This design was run with a modified .lib file in place of the original IHP SG13G2 PDK's. Gate delays, capacitances and power were changed (see the excerpt below), so these are not the results of the original IHP SG13G2. The PDK's .lef, .gds and wire RC files are unchanged.

File: src/rtl/dm_access_pkg.sv
// Shared encodings for the data-memory access controller.
// Size codes, FSM states and the alignment check used by DM_MISALIGN_TRAP_EN.
package dm_access_pkg;

    localparam logic [1:0] SIZE_BYTE = 2'b00;
    localparam logic [1:0] SIZE_HALF = 2'b01;
    localparam logic [1:0] SIZE_WORD = 2'b10;

    typedef enum logic [2:0] {
        IDLE,
        RD_ISSUE,
        RD_WAIT,
        MERGE,
        DONE
    } state_t;

    // Size code 2'b11 behaves as a word.
    function automatic logic misaligned(
        input logic [1:0] size,
        input logic [1:0] lo
    );
        logic bad;
        bad = 1'b0;
        if (size == SIZE_HALF)
            bad = lo[0];
        else if (size[1])
            bad = (lo != 2'b00);
        return bad;
    endfunction

endpackage

File: src/rtl/dm_lane_align.sv
// Byte/half lane handling between a 32-bit dm word and the CPU.
// Extracts and extends load lanes, merges store lanes into a read word.
module dm_lane_align
    import dm_access_pkg::*;
(
    input  logic [1:0]  size,
    input  logic        sign_ext,
    input  logic [1:0]  lane,
    input  logic [31:0] rword,
    input  logic [15:0] wdata,
    output logic [31:0] rdata,
    output logic [31:0] merged
);

    logic [7:0]  bsel;
    logic [15:0] hsel;

    always_comb begin
        bsel   = rword[{lane, 3'b000} +: 8];
        hsel   = lane[1] ? rword[31:16] : rword[15:0];
        rdata  = rword;
        merged = rword;
        unique case (1'b1)
            (size == SIZE_BYTE): begin
                rdata = {{24{sign_ext & bsel[7]}}, bsel};
                merged[{lane, 3'b000} +: 8] = wdata[7:0];
            end
            (size == SIZE_HALF): begin
                rdata = {{16{sign_ext & hsel[15]}}, hsel};
                merged[{lane[1], 4'b0000} +: 16] = wdata;
            end
            size[1]: begin
                rdata  = rword;
                merged = rword;
            end
        endcase
    end

endmodule

File: src/rtl/dm_access_ctrl.sv
// Load/store controller between the MEM stage and the word-only data memory.
// Define DM_MISALIGN_TRAP_EN to trap misaligned half/word accesses.
module dm_access_ctrl
    import dm_access_pkg::*;
#(
    parameter int ADDR_W  = 12,
    parameter int DATA_W  = 32,
    parameter int TIMEOUT = 15
) (
    input  logic              clock,
    input  logic              reset,
    input  logic              cpu_req,
    input  logic              cpu_we,
    input  logic [1:0]        cpu_size,
    input  logic              cpu_signed,
    input  logic [ADDR_W-1:0] cpu_addr,
    input  logic [DATA_W-1:0] cpu_wdata,
    output logic [DATA_W-1:0] cpu_rdata,
    output logic              cpu_done,
    output logic              cpu_stall,
    output logic              cpu_err,
    output logic              DM_enable,
    output logic              DM_read,
    output logic              DM_write,
    output logic [ADDR_W-1:0] DM_address,
    output logic [DATA_W-1:0] DM_in,
    input  logic [DATA_W-1:0] DM_out,
    input  logic              DM_ready
);

    localparam int WD_W = $clog2(TIMEOUT + 1);

    state_t          state;
    logic [WD_W-1:0] wd;
    logic            err_q;
    logic [31:0]     rbuf;
    logic [31:0]     ext;
    logic [31:0]     merged;
    logic            trap;
    logic            is_word;

    assign cpu_stall = cpu_req & ~cpu_done;
    assign is_word   = cpu_size[1];

`ifdef DM_MISALIGN_TRAP_EN
    assign trap = misaligned(cpu_size, cpu_addr[1:0]);
`else
    assign trap = 1'b0;
`endif

    dm_lane_align u_align (
        .size     (cpu_size),
        .sign_ext (cpu_signed),
        .lane     (cpu_addr[1:0]),
        .rword    (rbuf),
        .wdata    (cpu_wdata[15:0]),
        .rdata    (ext),
        .merged   (merged)
    );

    always_ff @(posedge clock) begin
        if (reset) begin
            state      <= IDLE;
            wd         <= '0;
            err_q      <= 1'b0;
            rbuf       <= '0;
            cpu_rdata  <= '0;
            cpu_done   <= 1'b0;
            cpu_err    <= 1'b0;
            DM_enable  <= 1'b0;
            DM_read    <= 1'b0;
            DM_write   <= 1'b0;
            DM_address <= '0;
            DM_in      <= '0;
        end else begin
            cpu_done  <= 1'b0;
            cpu_err   <= 1'b0;
            cpu_rdata <= '0;
            case (state)
                IDLE: begin
                    // The done cycle still sees the old request held high.
                    if (cpu_req && !cpu_done) begin
                        DM_address <= {cpu_addr[ADDR_W-1:2], 2'b00};
                        wd         <= '0;
                        err_q      <= 1'b0;
                        if (trap) begin
                            err_q <= 1'b1;
                            state <= DONE;
                        end else if (cpu_we && is_word) begin
                            DM_enable <= 1'b1;
                            DM_write  <= 1'b1;
                            DM_in     <= cpu_wdata;
                            state     <= DONE;
                        end else begin
                            DM_enable <= 1'b1;
                            DM_read   <= 1'b1;
                            state     <= RD_ISSUE;
                        end
                    end
                end
                RD_ISSUE: begin
                    DM_enable <= 1'b0;
                    DM_read   <= 1'b0;
                    state     <= RD_WAIT;
                end
                RD_WAIT: begin
                    if (DM_ready) begin
                        rbuf  <= DM_out;
                        wd    <= '0;
                        state <= cpu_we ? MERGE : DONE;
                    end else if (wd == WD_W'(TIMEOUT - 1)) begin
                        err_q <= 1'b1;
                        wd    <= '0;
                        state <= DONE;
                    end else begin
                        wd <= wd + 1'b1;
                    end
                end
                MERGE: begin
                    DM_enable <= 1'b1;
                    DM_write  <= 1'b1;
                    DM_in     <= merged;
                    state     <= DONE;
                end
                DONE: begin
                    DM_enable <= 1'b0;
                    DM_read   <= 1'b0;
                    DM_write  <= 1'b0;
                    cpu_done  <= 1'b1;
                    cpu_err   <= err_q;
                    cpu_rdata <= (!cpu_we && !err_q) ? ext : '0;
                    state     <= IDLE;
                end
                default: state <= IDLE;
            endcase
        end
    end

endmodule
File: config.mk
export PLATFORM = ihp-sg13g2
export DESIGN_NAME = dm_access_ctrl
export DESIGN_NICKNAME = d
export VERILOG_FILES = /design/src/rtl/dm_access_pkg.sv /design/src/rtl/dm_lane_align.sv /design/src/rtl/dm_access_ctrl.sv
export SDC_FILE = /design/constraint.sdc
export NUM_CORES = 1
export LEC_CHECK = 0
export ABC_AREA = 0
export BUFFER_PORTS_ARGS = -buffer_cell sg13g2_buf_4
export CORE_UTILIZATION = 55
export CTS_CLUSTER_SIZE = 4
export DETAILED_ROUTE_END_ITERATION = 16
export GPL_TIMING_DRIVEN = 0
export LIB_FILES = /design/modified/sg13g2_stdcell_typ_1p20V_25C.lib
export PLACE_DENSITY = 0.9
export SLEW_MARGIN = 20
export SYNTH_ARGS = -nofsm -noshare
export SYNTH_HDL_FRONTEND = slang
export SYNTH_HIERARCHICAL = 1
export SYNTH_SLANG_ARGS = --single-unit
export TNS_END_PERCENT = 1
File: constraint.sdc
create_clock -name clock -period 1.15 [get_ports clock]
set_clock_uncertainty 0.15 [all_clocks]
set_input_delay 0.115 -clock clock [delete_from_list [all_inputs] [get_ports clock]]
set_output_delay 0.115 -clock clock [all_outputs]
set_load 0.05 [all_outputs]
File: ihp-sg13g2_excerpts/config.mk
# Some lines of ihp-sg13g2/config.mk
# The design's config.mk overrides what is set with ?=.
export DONT_USE_CELLS += \
sg13g2_lgcp_1 \
sg13g2_sighold \
sg13g2_slgcp_1 \
sg13g2_dfrbp_2
export CORE_MARGIN ?= 17.5
export PLACE_DENSITY ?= 0.65
export MIN_ROUTING_LAYER    ?= Metal2
export MAX_ROUTING_LAYER    ?= Metal5
File: ihp-sg13g2_excerpts/tech.lef
# Some lines of ihp-sg13g2/lef/sg13g2_tech.lef
LAYER Metal1
  TYPE ROUTING ;
  DIRECTION HORIZONTAL ;
  PITCH 0.42 ;
  WIDTH 0.16 ;
END Metal1
LAYER Metal2
  TYPE ROUTING ;
  DIRECTION VERTICAL ;
  PITCH 0.48 ;
  WIDTH 0.20 ;
END Metal2
LAYER Metal3
  TYPE ROUTING ;
  DIRECTION HORIZONTAL ;
  PITCH 0.42 ;
  WIDTH 0.20 ;
END Metal3
LAYER Metal4
  TYPE ROUTING ;
  DIRECTION VERTICAL ;
  PITCH 0.48 ;
  WIDTH 0.20 ;
END Metal4
LAYER Metal5
  TYPE ROUTING ;
  DIRECTION HORIZONTAL ;
  PITCH 0.42 ;
  WIDTH 0.20 ;
END Metal5
# Some lines of ihp-sg13g2/lef/sg13g2_stdcell.lef
SITE CoreSite
  CLASS CORE ;
  SIZE 0.48 BY 3.78 ;
END CoreSite
File: ihp-sg13g2_excerpts/setRC.tcl
# Some lines of ihp-sg13g2/setRC.tcl
# kohm/um and pF/um, for estimates until the routed wires are extracted.
set_layer_rc -layer Metal2 -resistance 2.53519E-03 -capacitance 1.69121E-04
set_layer_rc -layer Metal3 -resistance 1.54329E-03 -capacitance 1.82832E-04
set_layer_rc -layer Metal4 -resistance 6.31424E-04 -capacitance 1.66454E-04
set_layer_rc -layer Metal5 -resistance 6.84051E-04 -capacitance 8.57431E-05
set_wire_rc -signal -resistance 2.07259E-03 -capacitance 1.73072E-04
set_wire_rc -clock -resistance 2.48603E-03 -capacitance 1.44812E-04
File: ihp-sg13g2_excerpts/modified/cells.lib
/* Modified .lib (not the original IHP SG13G2 values) */
/* An excerpt, not the whole library; the values are the modified ones that the flow read. It holds,
   for a selection of cell families, the type with the most instances after synthesis of the first
   run. Some cells of the worst setup path after synthesis of the first run are included. Delay
   tables are given for some arcs of that path, cut to the rows and columns near its slews and
   loads. Further tables are examples, with their first few index points only. Everything else is
   left out. */
/* /design/modified/sg13g2_stdcell_typ_1p20V_25C.lib (modified) */
library (sg13g2_stdcell_typ_1p20V_25C) {
  delay_model : table_lookup;
  capacitive_load_unit (1,pf);
  leakage_power_unit : "1pW";
  time_unit : "1ns";
  voltage_unit : "1V";
  input_threshold_pct_fall : 50;
  input_threshold_pct_rise : 50;
  nom_voltage : 1.2;
  output_threshold_pct_fall : 50;
  output_threshold_pct_rise : 50;
  slew_lower_threshold_pct_fall : 20;
  slew_lower_threshold_pct_rise : 20;
  slew_upper_threshold_pct_fall : 80;
  slew_upper_threshold_pct_rise : 80;
  power_lut_template (POWER_7x7ds1) {
    variable_1 : input_transition_time;
    variable_2 : total_output_net_capacitance;
  }
  lu_table_template (TIMING_DELAY_7x7ds1) {
    variable_1 : input_net_transition;
    variable_2 : total_output_net_capacitance;
  }
  power_lut_template (passive_POWER_7x1ds1) {
    variable_1 : input_transition_time;
  }
  cell (sg13g2_a21oi_1) {
    area : 9.072;
    cell_leakage_power : 52.6594;
    pin (Y) {
      direction : "output";
      function : "!((A1*A2)+B1)";
      timing () {
        related_pin : "A2";
        timing_sense : negative_unate;
        timing_type : combinational;
        cell_rise (TIMING_DELAY_7x7ds1) {
          index_1 ("0.0186, 0.0966");
          index_2 ("0.001, 0.0234");
          values ( \
            "0.0390113, 0.13238", \
            "0.0590184, 0.155942" \
          );
        }
      }
      internal_power () {
        related_pin : "B1";
        rise_power (POWER_7x7ds1) {
          index_1 ("0.0186, 0.0966, 0.174");
          index_2 ("0.001, 0.0234");
          values ( \
            "0.00275597, 0.00330585", \
            "0.00268293, 0.00300001", \
            "0.00287217, 0.00290594" \
          );
        }
      }
    }
    pin (A1) {
      direction : "input";
      capacitance : 0.00220016;
      rise_capacitance : 0.00217972;
      fall_capacitance : 0.0022206;
    }
    pin (A2) {
      direction : "input";
      capacitance : 0.00222613;
      rise_capacitance : 0.00225995;
      fall_capacitance : 0.00219231;
    }
    pin (B1) {
      direction : "input";
      capacitance : 0.00210115;
      rise_capacitance : 0.00215262;
      fall_capacitance : 0.00204969;
    }
  }
  cell (sg13g2_and2_1) {
    area : 9.072;
    cell_leakage_power : 79.8138;
    pin (X) {
      direction : "output";
      function : "(A*B)";
      timing () {
        related_pin : "A";
        timing_sense : positive_unate;
        timing_type : combinational;
        cell_rise (TIMING_DELAY_7x7ds1) {
          index_1 ("0.0186, 0.0966");
          index_2 ("0.001, 0.0234, 0.039");
          values ( \
            "0.0590048, 0.120223, 0.159119", \
            "0.0876536, 0.149738, 0.188566" \
          );
        }
      }
    }
    pin (A) {
      direction : "input";
      capacitance : 0.00236458;
      rise_capacitance : 0.00236626;
      fall_capacitance : 0.00236289;
    }
    pin (B) {
      direction : "input";
      capacitance : 0.00235859;
      rise_capacitance : 0.00240823;
      fall_capacitance : 0.00230895;
    }
  }
  cell (sg13g2_buf_1) {
    area : 7.2576;
    cell_leakage_power : 48.5395;
    pin (X) {
      direction : "output";
      function : "A";
    }
    pin (A) {
      direction : "input";
      capacitance : 0.00255763;
      rise_capacitance : 0.00259078;
      fall_capacitance : 0.00252448;
    }
  }
  cell (sg13g2_buf_2) {
    area : 9.072;
    pin (X) {
      direction : "output";
      function : "A";
      timing () {
        related_pin : "A";
        timing_sense : positive_unate;
        timing_type : combinational;
        cell_fall (TIMING_DELAY_7x7ds1) {
          index_1 ("0.0186, 0.0966, 0.174");
          index_2 ("0.001, 0.0468");
          values ( \
            "0.0372391, 0.0747665", \
            "0.0593705, 0.0976909", \
            "0.073921, 0.113403" \
          );
        }
      }
    }
    pin (A) {
      direction : "input";
      capacitance : 0.00295976;
      rise_capacitance : 0.00300919;
      fall_capacitance : 0.00291034;
    }
  }
  cell (sg13g2_dfrbpq_1) {
    area : 48.9888;
    cell_leakage_power : 270.573;
    pin (Q) {
      direction : "output";
      function : "IQ";
      timing () {
        related_pin : "CLK";
        timing_sense : non_unate;
        timing_type : rising_edge;
        cell_fall (TIMING_DELAY_7x7ds1) {
          index_1 ("0.0186, 0.0966");
          index_2 ("0.0234, 0.039, 0.0648, 0.108");
          values ( \
            "0.129653, 0.151113, 0.186533, 0.245801", \
            "0.153049, 0.174594, 0.209995, 0.269169" \
          );
        }
      }
    }
    pin (CLK) {
      direction : "input";
      capacitance : 0.00243732;
      rise_capacitance : 0.00261303;
      fall_capacitance : 0.00223232;
      internal_power () {
        rise_power (passive_POWER_7x1ds1) {
          index_1 ("0.0186, 0.0966, 0.174");
          values ( \
            "0.0187796, 0.0181228, 0.0181677" \
          );
        }
      }
    }
    pin (D) {
      direction : "input";
      capacitance : 0.00124927;
      rise_capacitance : 0.00124039;
      fall_capacitance : 0.00125815;
    }
    pin (RESET_B) {
      direction : "input";
      capacitance : 0.00447626;
      rise_capacitance : 0.004485;
      fall_capacitance : 0.00446897;
    }
    ff (IQ,IQN) {
      clear : "RESET_B'";
      clocked_on : "CLK";
      next_state : "D";
    }
  }
  cell (sg13g2_inv_1) {
    area : 5.4432;
    cell_leakage_power : 24.5712;
    pin (Y) {
      direction : "output";
      function : "!(A)";
    }
    pin (A) {
      direction : "input";
      capacitance : 0.00226529;
      rise_capacitance : 0.00230617;
      fall_capacitance : 0.00222441;
    }
  }
  cell (sg13g2_inv_2) {
    area : 7.2576;
    pin (Y) {
      direction : "output";
      function : "!(A)";
      timing () {
        related_pin : "A";
        timing_sense : negative_unate;
        timing_type : combinational;
        cell_rise (TIMING_DELAY_7x7ds1) {
          index_1 ("0.0186, 0.0966");
          index_2 ("0.0468, 0.078");
          values ( \
            "0.079244, 0.119896", \
            "0.119113, 0.161395" \
          );
        }
      }
    }
    pin (A) {
      direction : "input";
      capacitance : 0.00448316;
      rise_capacitance : 0.00456336;
      fall_capacitance : 0.00440295;
    }
  }
  cell (sg13g2_mux2_1) {
    area : 18.144;
    cell_leakage_power : 182.291;
    pin (X) {
      direction : "output";
      function : "(!S*A0)+(S*A1)";
      timing () {
        related_pin : "A0";
        timing_sense : positive_unate;
        timing_type : combinational;
        cell_rise (TIMING_DELAY_7x7ds1) {
          index_1 ("0.0186, 0.0966, 0.174");
          index_2 ("0.001, 0.0234, 0.039");
          values ( \
            "0.049768, 0.0942547, 0.122218", \
            "0.0721395, 0.116836, 0.14486", \
            "0.0873632, 0.132622, 0.160736" \
          );
        }
      }
    }
    pin (A0) {
      direction : "input";
      capacitance : 0.00278055;
      rise_capacitance : 0.00282301;
      fall_capacitance : 0.00273808;
    }
    pin (A1) {
      direction : "input";
      capacitance : 0.00288461;
      rise_capacitance : 0.0029269;
      fall_capacitance : 0.00284232;
    }
    pin (S) {
      direction : "input";
      capacitance : 0.00505031;
      rise_capacitance : 0.00509659;
      fall_capacitance : 0.00500403;
    }
  }
  cell (sg13g2_nand2_1) {
    area : 7.2576;
    cell_leakage_power : 50.3723;
    pin (Y) {
      direction : "output";
      function : "!(A*B)";
      internal_power () {
        related_pin : "B";
        rise_power (POWER_7x7ds1) {
          index_1 ("0.0186, 0.0966");
          index_2 ("0.001, 0.0234");
          values ( \
            "0.00306904, 0.00330117", \
            "0.00282902, 0.00308699" \
          );
        }
      }
    }
    pin (A) {
      direction : "input";
      capacitance : 0.00317452;
      rise_capacitance : 0.0032204;
      fall_capacitance : 0.00312864;
    }
    pin (B) {
      direction : "input";
      capacitance : 0.00327593;
      rise_capacitance : 0.00340563;
      fall_capacitance : 0.00314622;
    }
  }
  cell (sg13g2_nand4_1) {
    area : 10.8864;
    pin (Y) {
      direction : "output";
      function : "!(A*B*C*D)";
      timing () {
        related_pin : "B";
        timing_sense : negative_unate;
        timing_type : combinational;
        cell_fall (TIMING_DELAY_7x7ds1) {
          index_1 ("0.0186, 0.0966, 0.174");
          index_2 ("0.001, 0.0234");
          values ( \
            "0.0569786, 0.199358", \
            "0.0776836, 0.22498", \
            "0.0924288, 0.249276" \
          );
        }
      }
    }
    pin (A) {
      direction : "input";
      capacitance : 0.00315813;
      rise_capacitance : 0.00319272;
      fall_capacitance : 0.00312354;
    }
    pin (B) {
      direction : "input";
      capacitance : 0.00331137;
      rise_capacitance : 0.00341768;
      fall_capacitance : 0.00320506;
    }
    pin (C) {
      direction : "input";
      capacitance : 0.00333198;
      rise_capacitance : 0.00345226;
      fall_capacitance : 0.00321169;
    }
    pin (D) {
      direction : "input";
      capacitance : 0.00329927;
      rise_capacitance : 0.0034334;
      fall_capacitance : 0.00316516;
    }
  }
  cell (sg13g2_nor3_1) {
    area : 9.072;
    cell_leakage_power : 62.7555;
    pin (Y) {
      direction : "output";
      function : "!(A+B+C)";
    }
    pin (A) {
      direction : "input";
      capacitance : 0.00261955;
      rise_capacitance : 0.00258401;
      fall_capacitance : 0.00265508;
    }
    pin (B) {
      direction : "input";
      capacitance : 0.00262937;
      rise_capacitance : 0.00262101;
      fall_capacitance : 0.00263774;
    }
    pin (C) {
      direction : "input";
      capacitance : 0.00252192;
      rise_capacitance : 0.00258928;
      fall_capacitance : 0.00245457;
    }
  }
  cell (sg13g2_nor3_2) {
    area : 16.3296;
    pin (Y) {
      direction : "output";
      function : "!(A+B+C)";
      timing () {
        related_pin : "B";
        timing_sense : negative_unate;
        timing_type : combinational;
        cell_fall (TIMING_DELAY_7x7ds1) {
          index_1 ("0.0186, 0.0966");
          index_2 ("0.001, 0.0468, 0.078");
          values ( \
            "0.0233966, 0.071134, 0.102386", \
            "0.0477112, 0.113318, 0.146787" \
          );
        }
      }
    }
    pin (A) {
      direction : "input";
      capacitance : 0.00501093;
      rise_capacitance : 0.0049537;
      fall_capacitance : 0.00506816;
    }
    pin (B) {
      direction : "input";
      capacitance : 0.00500407;
      rise_capacitance : 0.00500263;
      fall_capacitance : 0.00500549;
    }
    pin (C) {
      direction : "input";
      capacitance : 0.00484751;
      rise_capacitance : 0.00499654;
      fall_capacitance : 0.00469847;
    }
  }
  cell (sg13g2_o21ai_1) {
    area : 9.072;
    cell_leakage_power : 70.9184;
    pin (Y) {
      direction : "output";
      function : "!((A1+A2)*B1)";
      timing () {
        related_pin : "A1";
        timing_sense : negative_unate;
        timing_type : combinational;
        cell_rise (TIMING_DELAY_7x7ds1) {
          index_1 ("0.0186, 0.0966");
          index_2 ("0.001, 0.0234");
          values ( \
            "0.0394365, 0.13194", \
            "0.0562555, 0.151059" \
          );
        }
      }
    }
    pin (A1) {
      direction : "input";
      capacitance : 0.00350641;
      rise_capacitance : 0.00360275;
      fall_capacitance : 0.00341008;
    }
    pin (A2) {
      direction : "input";
      capacitance : 0.00347422;
      rise_capacitance : 0.00366864;
      fall_capacitance : 0.00327981;
    }
    pin (B1) {
      direction : "input";
      capacitance : 0.00333802;
      rise_capacitance : 0.0034316;
      fall_capacitance : 0.00324443;
    }
  }
  cell (sg13g2_or3_1) {
    area : 12.7008;
    cell_leakage_power : 56.0846;
    pin (X) {
      direction : "output";
      function : "(A+B+C)";
      timing () {
        related_pin : "A";
        timing_sense : positive_unate;
        timing_type : combinational;
        cell_rise (TIMING_DELAY_7x7ds1) {
          index_1 ("0.0186, 0.0966, 0.174");
          index_2 ("0.001, 0.0234, 0.039");
          values ( \
            "0.0613286, 0.125587, 0.167112", \
            "0.10017, 0.164803, 0.20629", \
            "0.126577, 0.192248, 0.233698" \
          );
        }
      }
    }
    pin (A) {
      direction : "input";
      capacitance : 0.00230886;
      rise_capacitance : 0.00231828;
      fall_capacitance : 0.00229946;
    }
    pin (B) {
      direction : "input";
      capacitance : 0.00224959;
      rise_capacitance : 0.0022823;
      fall_capacitance : 0.00221688;
    }
    pin (C) {
      direction : "input";
      capacitance : 0.00213874;
      rise_capacitance : 0.00222446;
      fall_capacitance : 0.00205303;
    }
  }
  cell (sg13g2_tiehi) {
    area : 7.2576;
    cell_leakage_power : 42.3883;
    pin (L_HI) {
      direction : "output";
      function : "1";
    }
  }
  cell (sg13g2_xnor2_1) {
    area : 14.5152;
    cell_leakage_power : 68.1684;
    pin (Y) {
      direction : "output";
      function : "!(A^B)";
      timing () {
        related_pin : "A";
        timing_sense : non_unate;
        timing_type : combinational;
        cell_rise (TIMING_DELAY_7x7ds1) {
          index_1 ("0.0186, 0.0966, 0.174");
          index_2 ("0.001, 0.0234");
          values ( \
            "0.0511323, 0.17523", \
            "0.0770215, 0.205468", \
            "0.0931044, 0.231585" \
          );
        }
      }
    }
    pin (A) {
      direction : "input";
      capacitance : 0.00545314;
      rise_capacitance : 0.00548533;
      fall_capacitance : 0.00542094;
    }
    pin (B) {
      direction : "input";
      capacitance : 0.00493566;
      rise_capacitance : 0.00495632;
      fall_capacitance : 0.004915;
    }
  }
}
# results with the modified .lib
### Yosys cells after proc, flatten, opt, wreduce, memory -nomap -nowiden

Index checks and enable logic that the tools add are counted.

* add/subtract/negate cells: 3
* equality and inequality tests: 12
* shift operators: 5
* muxes and demuxes: 31
* bitwise logic cells: 6
* reduce and logical (&&, ||, !) cells: 25

Operators with widths (count)
* case mux 32 bit (3 select lines): 2
* bitwise mux 32 bit: 2
* 2-to-1 mux 32 bit: 2
* case mux 32 bit (2 select lines): 1
* variable shift 16 x 7 -> 32 bit (first input constant): 1
* variable shift 8 x 7 -> 32 bit (first input constant): 1
* variable part select 16 x 7 -> 32 bit: 1
* variable part select 32 x 6 -> 8 bit: 1
* variable part select 8 x 7 -> 32 bit: 1
* 2-to-1 mux 16 bit: 1
* 2-to-1 mux 3 bit: 5
* negation 5 -> 7 bit: 2
* 2-to-1 mux 4 bit: 3
* case mux 3 bit (4 select lines): 1
* inequality test 2 bit (second input constant): 5
* AND reduction 2 bit: 5
* 2-to-1 mux 1 bit: 9
* AND reduction 3 bit: 3
* case mux 4 bit (2 select lines): 1
* == test 3 x 2 -> 1 bit (second input constant): 2
* case mux 1 bit (3 select lines): 2
* nonzero test 2 bit: 3
* nonzero test 3 bit: 2
* adder 4 x 1 -> 4 bit (second input constant): 1
* other kinds (15): 25

* bits in registers: 119
* bits of input ports: 84
* output and inout bits: 82

### Longest topological paths before layout

Gate-level depths: netlist of the first run.

* depth after elaboration: 5
* gate-level depth with buffers: 10

### Hierarchy

Netlist of the first run, hierarchy kept.

Modules (own cells, without submodules)
* dm_access_ctrl: times used 1, cells each 526, area an instance 10080.7 sq um, seq. area each 5829.7 sq um
* dm_lane_align: times used 1, cells each 230, area an instance 2158.0 sq um, seq. area each 0.0 sq um

### Least setup slack after synthesis of the first run

OpenSTA, ideal clock, no wires.

* path type: register -> register
* start point: register cpu_done
* end point: register DM_in[10]
* arrival time: 720 ps
* required time: 924 ps
* slack: 204 ps
* cell stages (with the launch flop): 8
* path buffers: 2
* clock period less this slack: 946 ps
* path through: dfrbpq_1 nand2b_2 inv_2 nand4_1 buf_1 buf_2 a21oi_1 nor3_2

* word-level cells in the longest chain between the ends: 4

Ends and longest elaborated chain
* start: declaration: RTL line dm_access_ctrl.sv:19 `output logic cpu_done,`
* start signal: assignment: RTL line dm_access_ctrl.sv:68 `cpu_done <= 1'b0;`
* start signal: assignment: RTL line dm_access_ctrl.sv:76 `cpu_done <= 1'b0;`
* start signal: assignment: RTL line dm_access_ctrl.sv:129 `cpu_done <= 1'b1;`
* zero test 1 bit: RTL line dm_access_ctrl.sv:82 `if (cpu_req && !cpu_done) begin`
* logical AND 1 bit: RTL line dm_access_ctrl.sv:82
* inequality test 2 bit (no line)
* AND reduction 3 bit (no line)
* end signal: assignment: RTL line dm_access_ctrl.sv:92 `DM_in <= cpu_wdata;`
* end signal: assignment: RTL line dm_access_ctrl.sv:122 `DM_in <= merged;`
* end: declaration: RTL line dm_access_ctrl.sv:26 `output logic [DATA_W-1:0] DM_in,`

No other way between the ends.
A chain may end at the register's enable or synchronous reset.

### Worst setup path in the final report of the first run

* start point: register state[1]
* end point: register DM_in[20]

* word-level cells in the longest chain between the ends: 3

Ends and longest elaborated chain
* start: declaration: RTL line dm_access_ctrl.sv:33 `state_t state;`
* start signal: assignment: RTL line dm_access_ctrl.sv:110 `state <= cpu_we ? MERGE : DONE;`
* == test 3 x 2 -> 1 bit or zero test 3 bit (tied branches): RTL line dm_access_ctrl.sv:79 `case (state)`
* nonzero test 2 bit (no line) or inequality test 2 bit (tied branches)
* AND reduction 3 bit (no line)

Several ways; a longest one is shown, not always the timed one.

### Cells and area after synthesis of the first run, for the excerpt's cell types

Instances and area
* nand2_1: count 124, total area 899.9 sq um
* dfrbpq_1: count 119, total area 5829.7 sq um
* a21oi_1: count 84, total area 762.0 sq um
* o21ai_1: count 67, total area 607.8 sq um
* and2_1: count 40, total area 362.9 sq um
* nor3_1: count 40, total area 362.9 sq um
* inv_1: count 39, total area 212.3 sq um
* mux2_1: count 34, total area 616.9 sq um
* nor3_2: count 30, total area 489.9 sq um
* buf_1: count 30, total area 217.7 sq um
* buf_2: count 16, total area 145.2 sq um
* nand4_1: count 4, total area 43.5 sq um
* xnor2_1: count 2, total area 29.0 sq um
* or3_1: count 1, total area 12.7 sq um
* inv_2: count 1, total area 7.3 sq um
* tiehi: count 1, total area 7.3 sq um
* types not in the excerpt (21): count 124, total area 1631.8 sq um
* all cells: count 756, total area 12238.8 sq um

### Slew, load and delay along the worst setup path after synthesis of the first run

OpenSTA, ideal clock, no wires.

* path type: register -> register
* clock arrival at the launching flip-flop: 0.0000 ns

Arcs
* dfrbpq_1: arc CLK->Q, transitions rise->fall, slew at the input 0.0000 ns, load capacitance 0.0524 pF, arc delay 0.1639 ns, output arrival 0.1639 ns
* nand2b_2: arc A_N->Y, transitions fall->fall, slew at the input 0.1023 ns, load capacitance 0.0165 pF, arc delay 0.1278 ns, output arrival 0.2917 ns
* inv_2: arc A->Y, transitions fall->rise, slew at the input 0.0515 ns, load capacitance 0.0662 pF, arc delay 0.1218 ns, output arrival 0.4134 ns
* nand4_1: arc B->Y, transitions rise->fall, slew at the input 0.1331 ns, load capacitance 0.0025 pF, arc delay 0.0950 ns, output arrival 0.5084 ns
* buf_1: arc A->X, transitions fall->fall, slew at the input 0.0636 ns, load capacitance 0.0131 pF, arc delay 0.0622 ns, output arrival 0.5706 ns
* buf_2: arc A->X, transitions fall->fall, slew at the input 0.0309 ns, load capacitance 0.0219 pF, arc delay 0.0579 ns, output arrival 0.6285 ns
* a21oi_1: arc A2->Y, transitions fall->rise, slew at the input 0.0282 ns, load capacitance 0.0050 pF, arc delay 0.0582 ns, output arrival 0.6868 ns
* nor3_2: arc B->Y, transitions rise->fall, slew at the input 0.0489 ns, load capacitance 0.0013 pF, arc delay 0.0332 ns, output arrival 0.7199 ns

* arrival time: 0.7199 ns
* required time: 0.9237 ns
* slack: 0.2038 ns

# results with the modified .lib
==> impl_metrics.json, run 1 <==
{
  "outcome": "finished with violations",
  "violations": "max-fanout violations",
  "setup_viol": 0,
  "drive_gt1_share_pct": 25.2,
  "die_area_mm2": 0.0339,
  "hpwl_um": 24500,
  "fill_cells": 688,
  "well_tap_count": 0,
  "initial_core_util_pct": 55.8,
  "cp.required_ns": 1.14,
  "register_area_mm2": 0.00583,
  "clkLatencyLatePin_ns": 0.23,
  "syn_to_final_growth_pct": 54.2,
  "max-clock-path-buffers": 3,
  "dr.pass1.iters": 5,
  "final_cells": 1237,
  "multi_input_area_mm2": 0.00537,
  "drv_fanout": 1,
  "yosysMostFrequentCell": "nand2_1",
  "p_clk_share_pct": 43.5,
  "fmax_ghz": 0.888,
  "netlist_area_mm2": 0.0122,
  "layout.nets": 1314,
  "gp_congestion": 0.537,
  "wl_per_cell_um": 29.6,
  "fp.coreArea_mm2": 0.0219,
  "synth_top_flop_cell": "dfrbpq_1",
  "cp.arrival_ns": 1.12,
  "synth_commonest_cells": "nand2_1 (124), dfrbpq_1 (119), a21oi_1 (84), o21ai_1 (67)",
  "ys_seq_area_share_pct": 47.6,
  "worst_pin_slew_ns": 0.261,
  "total_leakage_power_nw": 223,
  "yosysUniqueCellTypes": 37,
  "insertedDiodeCount": 0,
  "drc": 0,
  "rr_endpoint": "DM_in[20]",
  "switching_power_w": 0.00285,
  "vias": 7430,
  "pwr-share-comb_pct": 11.1,
  "grt_pass1_vias": 7398,
  "hold_path_startpoint": "rbuf[21]",
  "grt_antenna_before_repair": 0,
  "rows": 39,
  "p_seq_share_pct": 45.5,
  "synth_top_area_share_pct": 47.6,
  "startpoint_type": "register",
  "io_buffers": 163,
  "path_max_fanout": 8,
  "finalHoldViolations": 0,
  "rr_startpoint": "state[1]",
  "die_y_um": 184,
  "slew_headroom_pct": 89.6,
  "synth_area_leaders": "dfrbpq_1 (48%), nand2_1 (7.4%), a21oi_1 (6.2%), mux2_1 (5.0%), o21ai_1 (5.0%)",
  "p_total_w": 0.0224,
  "place_inst": 1092,
  "reg2reg_depth": 9,
  "worst_setup_path_end_kind": "register",
  "cts_root_buffer": "buf_8",
  "grt_usage_pct": 14.5,
  "grt_overflow": 0,
  "p_per_area_mw_per_mm2": 1190,
  "finalWirelength_um": 36600,
  "grt_start_max_net_pins": 17,
  "period_needed_ns": 1.13,
  "grt_pass1_wl_um": 55000,
  "syn_inst": 756,
  "max_cap_viol_count": 0,
  "yosysWarningCount": 4,
  "startpoint": "state[1]",
  "h-tree-depth": 5,
  "rrSetupSlack_ns": 0.02,
  "chipWidth_um": 184,
  "drtIter0Drc": 759,
  "hp-class": "register to register",
  "ys_ff_latch": 119,
  "finalCritPeriodShare_pct": 97.9,
  "whs_ns": 0.0329,
  "tns_ns": 0,
  "criticalPathCategory": "register to register",
  "numCtsBuffers": 49,
  "switching_share_pct": 12.7,
  "vdd_drop_max_v": 0.0338,
  "antenna_left": 0,
  "slew_viol_final": 0,
  "ios": 166,
  "cts_tree": "done",
  "p_int_w": 0.0195,
  "via_per_inst": 6.01,
  "clk_pin_slew_worst_paths_ns": 0.02,
  "yosysTopAreaCell": "dfrbpq_1",
  "setup.worst_path.end": "DM_in[20]",
  "clkSinkCount": 119,
  "avgSynthCellArea_um2": 16.2
}
cells in the final DEF (no fill, tap or decap), drive strengths merged:
cell type,n
a21o,13
a21oi,84
a221oi,5
a22oi,31
and2,40
and3,3
buf,342
dfrbpq,119
dlygate4sd3,82
inv,42
mux2,34
nand2,128
nand2b,7
nand3,5
nand3b,6
nand4,4
nor2,16
nor2b,11
nor3,70
nor4,3
o21ai,67
or2,1
or3,1
tiehi,119
tielo,2
xnor2,2
per-layer routing:
layer	wire length [um]	vias to the layer above	share of wire [%]	global-route usage, %
Metal1	-	3532	-	-
Metal2	18200	3367	50	37.2
Metal3	14600	511	40	20.4
Metal4	3750	20	10	2.48
Metal5	102	-	0.28	0
what timing repair did:
item,4_1_cts,5_1_grt
hold buffers,82,0
endpoints found under the hold margin,99,0
setup endpoints to repair,42,64
setup buffers,1,4
pin swaps,2,7
gates resized for setup,8,15
worst min-delay path by stage:
stage | end | cells after the start
2_1_floorplan | rbuf[17] | 2
3_3_place_gp | DM_enable | 2
3_5_place_dp | DM_read | 2
4_1_cts | DM_read | 5
5_1_grt | DM_read | 5
6_report | rbuf[21] | 2
cell families after synthesis:
group,Yosys count,share of synthesized area (%)
simple gates,295,22.6
buf+inv,104,8.47
xor+xnor,2,0.237
mux,34,5.04
compound gates,200,15.9
flops,119,47.6
other cells,2,0.119
flip-flops by register name, indices dropped and copies added (netlist names):
| signal | flops |
|---|---|
| DM_in | 32 |
| cpu_rdata | 32 |
| rbuf | 32 |
| DM_address | 10 |
| wd | 4 |
| state | 3 |
| DM_enable | 1 |
| DM_read | 1 |
| DM_write | 1 |
| cpu_done | 1 |
| cpu_err | 1 |
| err_q | 1 |
layout make-up:
cell class	instances	area share, %
clock buffer	58	8.32
tie	121	4.65
sequential	119	30.9
timing repair buffer	304	22.1
multi-input combinational	531	28.5
inverter	42	1.32
buffer	62	4.23
power by group through the flow:
stage                     Clock [W]  Sequential (W)  Combinational (W)
after global routing        0.00999          0.0102            0.00258
after floorplan                   0          0.0104           0.000879
final                       0.00974          0.0102            0.00248
after CTS                   0.00971          0.0102            0.00236
after detailed placement          0          0.0102            0.00200
after global placement            0          0.0102            0.00190
critical path: stages (launching register included):
cell and delay (ns):
dfrbpq_1 0.12, buf_16 0.05, buf_4 0.06, or2_2 0.14, nor4_2 0.14, buf_4 0.10, buf_8 0.05, buf_1 0.09
nor3_1 0.07, nor3_2 0.07
metrics by stage:
step | utilization [%] | setup WS, ns | instance area (um^2)
after global routing | 86.0 | -0.0209 | 18900
after CTS | 85.7 | 0.0253 | 18800
after floorplan | - | 0.204 | 13100
after global placement | 70.5 | 0.151 | 15500
after detailed placement | 72.3 | -0.168 | 15900
final | 86.0 | 0.0238 | 18900
Power figures use the tool's default switching activity.
==> inputs of run 2 (changes only) <==
==> constraint.sdc (replaced) <==
create_clock -name clock -period 1.15 [get_ports clock]
set_clock_uncertainty 0.15 [all_clocks]
set_input_delay 0.0575 -clock clock [delete_from_list [all_inputs] [get_ports clock]]
set_output_delay 0.0575 -clock clock [all_outputs]
set_load 0.05 [all_outputs]
# results with the modified .lib
==> run 2 against run 1 <==
Against the previous run:
- the flow still finishes with violations (max-fanout violations)
- cell area increased by 0.37%
- global-route usage increased by 0.061 points
- highest routed layer unchanged
- sequential share of layout area decreased by 0.10 points
- hold slack got worse by 0.0068 ns
- via count increased by 0.82%
- fmax decreased by 1.4%
- cell count increased by 0.40%
==> impl_metrics.json, run 2 (synthesis results as in run 1) <==
{
  "outcome": "finished with violations",
  "violations": "max-fanout violations",
  "worst_pin_slew_ns": 0.260,
  "vdd_drop_max_v": 0.0169,
  "cp.arrival_ns": 1.13,
  "drc": 0,
  "dpl_worst_slack_ns": -0.110,
  "final_cell_mix": "buf_4 (170), nand2_1 (122), tiehi (119), dfrbpq_1 (117)",
  "initial_core_util_pct": 55.8,
  "hp-class": "input port to register",
  "slew_headroom_pct": 89.6,
  "ios": 166,
  "syn_to_final_growth_pct": 54.7,
  "cp.required_ns": 1.14,
  "switching_share_pct": 12.9,
  "rows": 39,
  "io_buffers": 163,
  "worstHoldPathCells": 4,
  "insertedDiodeCount": 0,
  "path_max_fanout": 8,
  "path_common_cell": "buf_4",
  "finalWirelength_um": 37500,
  "wl_per_cell_um": 30.2,
  "p_clk_share_pct": 43.5,
  "dr.pass1.iters": 5,
  "crit_buf_inv": 5,
  "reg_top3": "DM_in x32, cpu_rdata x32, rbuf x32",
  "drv_fanout": 1,
  "hold_path_startpoint": "cpu_addr[10]",
  "cts_tree": "done",
  "worstPathCellList": "buf_16, buf_4, or2_2, nor4_2, buf_4, buf_8, buf_1, nor3_1, nor3_2",
  "fmax_ghz": 0.875,
  "via_per_inst": 6.03,
  "die_area_mm2": 0.0339,
  "startpoint_type": "register",
  "setup_viol": 0,
  "criticalPathCategory": "register to register",
  "reg2reg_depth": 9,
  "final_common_cell": "buf_4",
  "rrSetupSlack_ns": 0.007,
  "finalHoldViolations": 0,
  "well_tap_count": 0,
  "min_to": "DM_address[10]",
  "vias": 7491,
  "p_int_w": 0.0196,
  "grt_start_max_net_pins": 17,
  "hpwl_um": 24500,
  "p_seq_share_pct": 45.3,
  "grt_overflow": 0,
  "pwr-share-comb_pct": 11.2,
  "crit_family": "simple AND/OR/NAND/NOR gates",
  "numCtsBuffers": 49,
  "layout.nets": 1319,
  "grt_pass1_wl_um": 55000,
  "finalCritPeriodShare_pct": 99.4,
  "max_cap_viol_count": 0,
  "gp_congestion": 0.537,
  "clkLatencyLatePin_ns": 0.23,
  "grt_usage_pct": 14.6,
  "slew_viol_final": 0,
  "clkSinkCount": 119,
  "fp.coreArea_mm2": 0.0219,
  "grt_pass1_vias": 7364,
  "rr_startpoint": "state[1]",
  "period_needed_ns": 1.14,
  "drtIter0Drc": 838,
  "chipWidth_um": 184,
  "cts_root_buffer": "buf_8",
  "antenna_left": 0,
  "clk_pin_slew_worst_paths_ns": 0.02,
  "worst_setup_path_end_kind": "register",
  "total_leakage_power_nw": 222,
  "drive_gt1_share_pct": 25.6,
  "grt_antenna_before_repair": 0,
  "h-tree-depth": 5,
  "rr_endpoint": "DM_in[20]",
  "final_core_util_pct": 86.3,
  "die_y_um": 184,
  "whs_ns": 0.0261,
  "tns_ns": 0,
  "p_per_area_mw_per_mm2": 1190,
  "switching_power_w": 0.00289,
  "slowest_delay_ns": 0.15,
  "max-clock-path-buffers": 3,
  "slowest_stage": "or2_2",
  "timing.final.ws_setup_ns": 0.00728,
  "fill_cells": 670
}
-- run 2: cell types whose count changed in the layout (fill, tap and decap cells not counted), sizes merged --
| cell | previous run | this run |
|---|---|---|
| dlygate4sd3 | 82 | 84 |
| buf | 342 | 345 |
-- run 2: worst max path at each step --
stage / start / to / depth (start not counted)
floorplan: cpu_done / DM_in[10] / 7
global placement: state[1] / cpu_rdata[5] / 7
detailed placement: cpu_addr[0] / DM_in[6] / 13
CTS: cpu_size[0] / DM_in[6] / 14
global route: state[1] / DM_in[16] / 9
finish: state[1] / DM_in[20] / 9
-- run 2: power groups by stage --
stage | Combinational, W | Clock (W) | Sequential [W]
after CTS | 0.00237 | 0.00971 | 0.0102
after detailed placement | 0.00200 | 0 | 0.0102
after global placement | 0.00190 | 0 | 0.0102
after global routing | 0.00263 | 0.0100 | 0.0102
final | 0.00252 | 0.00976 | 0.0102
after floorplan | 0.000879 | 0 | 0.0104
-- run 2: worst reg2reg max path, stage delays in order, from the launching register on --
cell and delay, ns:
dfrbpq_2 0.12, buf_16 0.04, buf_4 0.06, or2_2 0.15, nor4_2 0.15, buf_4 0.11
buf_8 0.05, buf_1 0.09, nor3_1 0.07, nor3_2 0.07
-- run 2: final cells by class --
cell class,count,area [um^2],share of cell area (%)
tie,121,878,4.64
inverter,42,249,1.31
clock buffer,58,1570,8.29
sequential,119,5830,30.8
timing repair buffer,309,4230,22.3
multi-input combinational,531,5380,28.4
buffer,62,806,4.25
-- run 2: per-layer routing --
| layer | share of wire (%) | up-vias | GRT usage [%] | wire [um] |
|---|---|---|---|---|
| Metal2 | 49 | 3372 | 38.0 | 18400 |
| Metal3 | 39 | 557 | 20.3 | 14800 |
| Metal4 | 11 | 26 | 2.05 | 4230 |
| Metal1 | - | 3536 | - | - |
| Metal5 | 0.19 | - | 0 | 72 |
-- run 2: metrics by stage --
stage | total power [W] | std cells | area, um^2
floorplan | 0.0113 | 875 | 13100
finish | 0.0225 | 1242 | 18900
detailed placement | 0.0122 | 1092 | 15900
global placement | 0.0121 | 1038 | 15500
global route | 0.0228 | 1242 | 18900
CTS | 0.0223 | 1235 | 18800
-- run 2: what timing repair did --
item	CTS	global route
pin swaps	2	6
resized for setup	8	21
hold endpoints to repair	103	0
endpoints found under the setup margin	42	70
hold buffers	84	0
setup buffers	1	7
==> inputs of run 3 (changes only) <==
REMOVE_ABC_BUFFERS = 1   (was default)
SKIP_CTS_REPAIR_TIMING = 1   (was default)
# results with the modified .lib
==> run 3 against run 2 <==
Against the previous run:
- the flow finishes with violations (max-fanout violations, negative setup slack)
- utilization down 0.89 points
- register-to-register slack worse by 0.13 ns
- count of clock-buffer cells in the layout unchanged
- first-iteration DRC count up 42%
- sequential power about the same
==> impl_metrics.json, run 3 (synthesis results as in run 1) <==
{
  "outcome": "finished with violations",
  "violations": "max-fanout violations, negative setup slack",
  "hpwl_um": 24800,
  "worstHoldPathCells": 5,
  "max-clock-path-buffers": 3,
  "criticalPathCategory": "input port to register",
  "fp.coreArea_mm2": 0.0219,
  "reg2reg_depth": 10,
  "chipWidth_um": 184,
  "hp-class": "input port to register",
  "p_seq_share_pct": 44.9,
  "rsz0062_at_grt": "yes",
  "grt_antenna_before_repair": 0,
  "wl_metal4_um": 8480,
  "drive_gt1_share_pct": 24.5,
  "drtIter0Drc": 1192,
  "finalCritPeriodShare_pct": 110,
  "fmax_ghz": 0.787,
  "insertedDiodeCount": 0,
  "hold_path_startpoint": "cpu_size[0]",
  "p_int_w": 0.0195,
  "wl_metal3_um": 17200,
  "h-tree-depth": 5,
  "well_tap_count": 0,
  "rrSetupSlack_ns": -0.12,
  "grt_pass1_vias": 6876,
  "initial_core_util_pct": 55.8,
  "cts_root_buffer": "buf_8",
  "gp_congestion": 0.510,
  "via_per_inst": 7.04,
  "drc": 0,
  "startpoint_type": "input port",
  "place_inst": 1057,
  "die_y_um": 184,
  "grt_usage_pct": 13.8,
  "syn_to_final_growth_pct": 53.1,
  "slew_viol_final": 0,
  "wl_per_cell_um": 38.4,
  "p_per_area_mw_per_mm2": 1210,
  "worst_setup_path_end_kind": "register",
  "worst_pin_slew_ns": 0.347,
  "reg_top3": "DM_in x32, cpu_rdata x32, rbuf x32",
  "min_to": "cpu_rdata[13]",
  "finalWirelength_um": 47100,
  "clkSinkCount": 119,
  "startpoint": "cpu_addr[1]",
  "rr_endpoint": "DM_in[30]",
  "finalHoldViolations": 0,
  "grt_overflow": 0,
  "ios": 166,
  "layout.nets": 1303,
  "switching_power_w": 0.00320,
  "rr_startpoint": "state[2]",
  "place_area_mm2": 0.0153,
  "max_cap_viol_count": 0,
  "total_leakage_power_nw": 240,
  "period_needed_ns": 1.27,
  "vias": 8635,
  "vdd_drop_max_v": 0.0155,
  "timing.final.ws_setup_ns": -0.121,
  "cp.required_ns": 1.14,
  "drv_fanout": 1,
  "clkLatencyLatePin_ns": 0.24,
  "setup_viol": 31,
  "route.top_layer_used": "Metal5",
  "final_cells": 1226,
  "cts_tree": "done",
  "dr.pass1.iters": 6,
  "p_clk_share_pct": 44.1,
  "rows": 39,
  "metal2_length_um": 21000,
  "io_buffers": 163,
  "slew_headroom_pct": 86.2,
  "pwr-share-comb_pct": 11.1,
  "cp.arrival_ns": 1.26,
  "numCtsBuffers": 49,
  "grt_start_max_net_pins": 17,
  "final_core_util_pct": 85.5,
  "die_area_mm2": 0.0339,
  "grt_pass1_wl_um": 52000,
  "final_cell_mix": "buf_4 (164), nand2_1 (123), dfrbpq_1 (119), tiehi (119), dlygate4sd3_1 (108)",
  "switching_share_pct": 14.1,
  "fin_area_mm2": 0.0187,
  "antenna_left": 0,
  "clk_pin_slew_worst_paths_ns": 0.01,
  "final_common_cell": "buf_4",
  "path_max_fanout": 8
}
==> run 3: cell types whose count changed in the layout (fill, tap and decap cells not counted), moves of 2 or more <==
cell	delta
buf_16	-3
dlygate4sd3_1	+24
buf_2	-2
buf_4	-6
nor3_2	+8
buf_1	-18
dfrbpq_2	-2
dfrbpq_1	+2
nor3_1	-8
buf_8	-11
==> run 3: worst max-delay path, stage by stage <==
cell and delay, ns:
buf_4 0.04, buf_1 0.07, buf_2 0.09, buf_1 0.10, nor2b_2 0.14, buf_2 0.10, nor2b_2 0.16, buf_1 0.15
nand2_1 0.09, o21ai_1 0.07, mux2_1 0.08, a21oi_1 0.03, nor3_2 0.09
==> run 3: worst max-delay path by stage <==
stage / to / slack (ns) / cells after the start
after floorplan: DM_in[10] / -1.00 / 4
after global placement: DM_in[4] / -1.73 / 4
after detailed placement: cpu_rdata[29] / -0.29 / 12
after CTS: DM_in[1] / -0.24 / 10
after global routing: DM_in[30] / -0.19 / 10
final: DM_in[17] / -0.12 / 13
==> run 3: layout make-up <==
type | count | area [um^2]
clock buffer | 58 | 1570
fill | 610 | 3190
inverter | 42 | 249
multi-input combinational | 531 | 5430
sequential | 119 | 5830
tie | 121 | 878
timing repair buffer | 355 | 4790
==> run 3: power by group through the flow <==
| stage | registers, W | logic (W) | clock network (W) |
|---|---|---|---|
| floorplan | 0.0104 | 0.000635 | 0 |
| global placement | 0.0102 | 0.00169 | 0 |
| detailed placement | 0.0102 | 0.00183 | 0 |
| CTS | 0.0101 | 0.00186 | 0.00975 |
| global route | 0.0102 | 0.00260 | 0.0102 |
| finish | 0.0102 | 0.00251 | 0.0100 |
==> run 3: metrics by stage <==
stage / setup TNS [ns] / hold WS, ns / total power (W) / setup slack [ns]
after floorplan: -34.23 / -0.0591 / 0.0111 / -1.00
after global placement: -78.79 / 0.0133 / 0.0119 / -1.73
after detailed placement: -10.54 / 0.0148 / 0.0120 / -0.286
after CTS: -6.16 / -0.219 / 0.0218 / -0.241
after global routing: -3.46 / 0.00476 / 0.0229 / -0.186
final: -1.72 / 0.0189 / 0.0227 / -0.121
==> run 3: per-layer routing <==
metal,up-vias,global-route usage [%]
Metal1,3503,-
Metal2,4027,34.9
Metal3,1029,19.5
Metal4,76,2.65
Metal5,-,0.0523
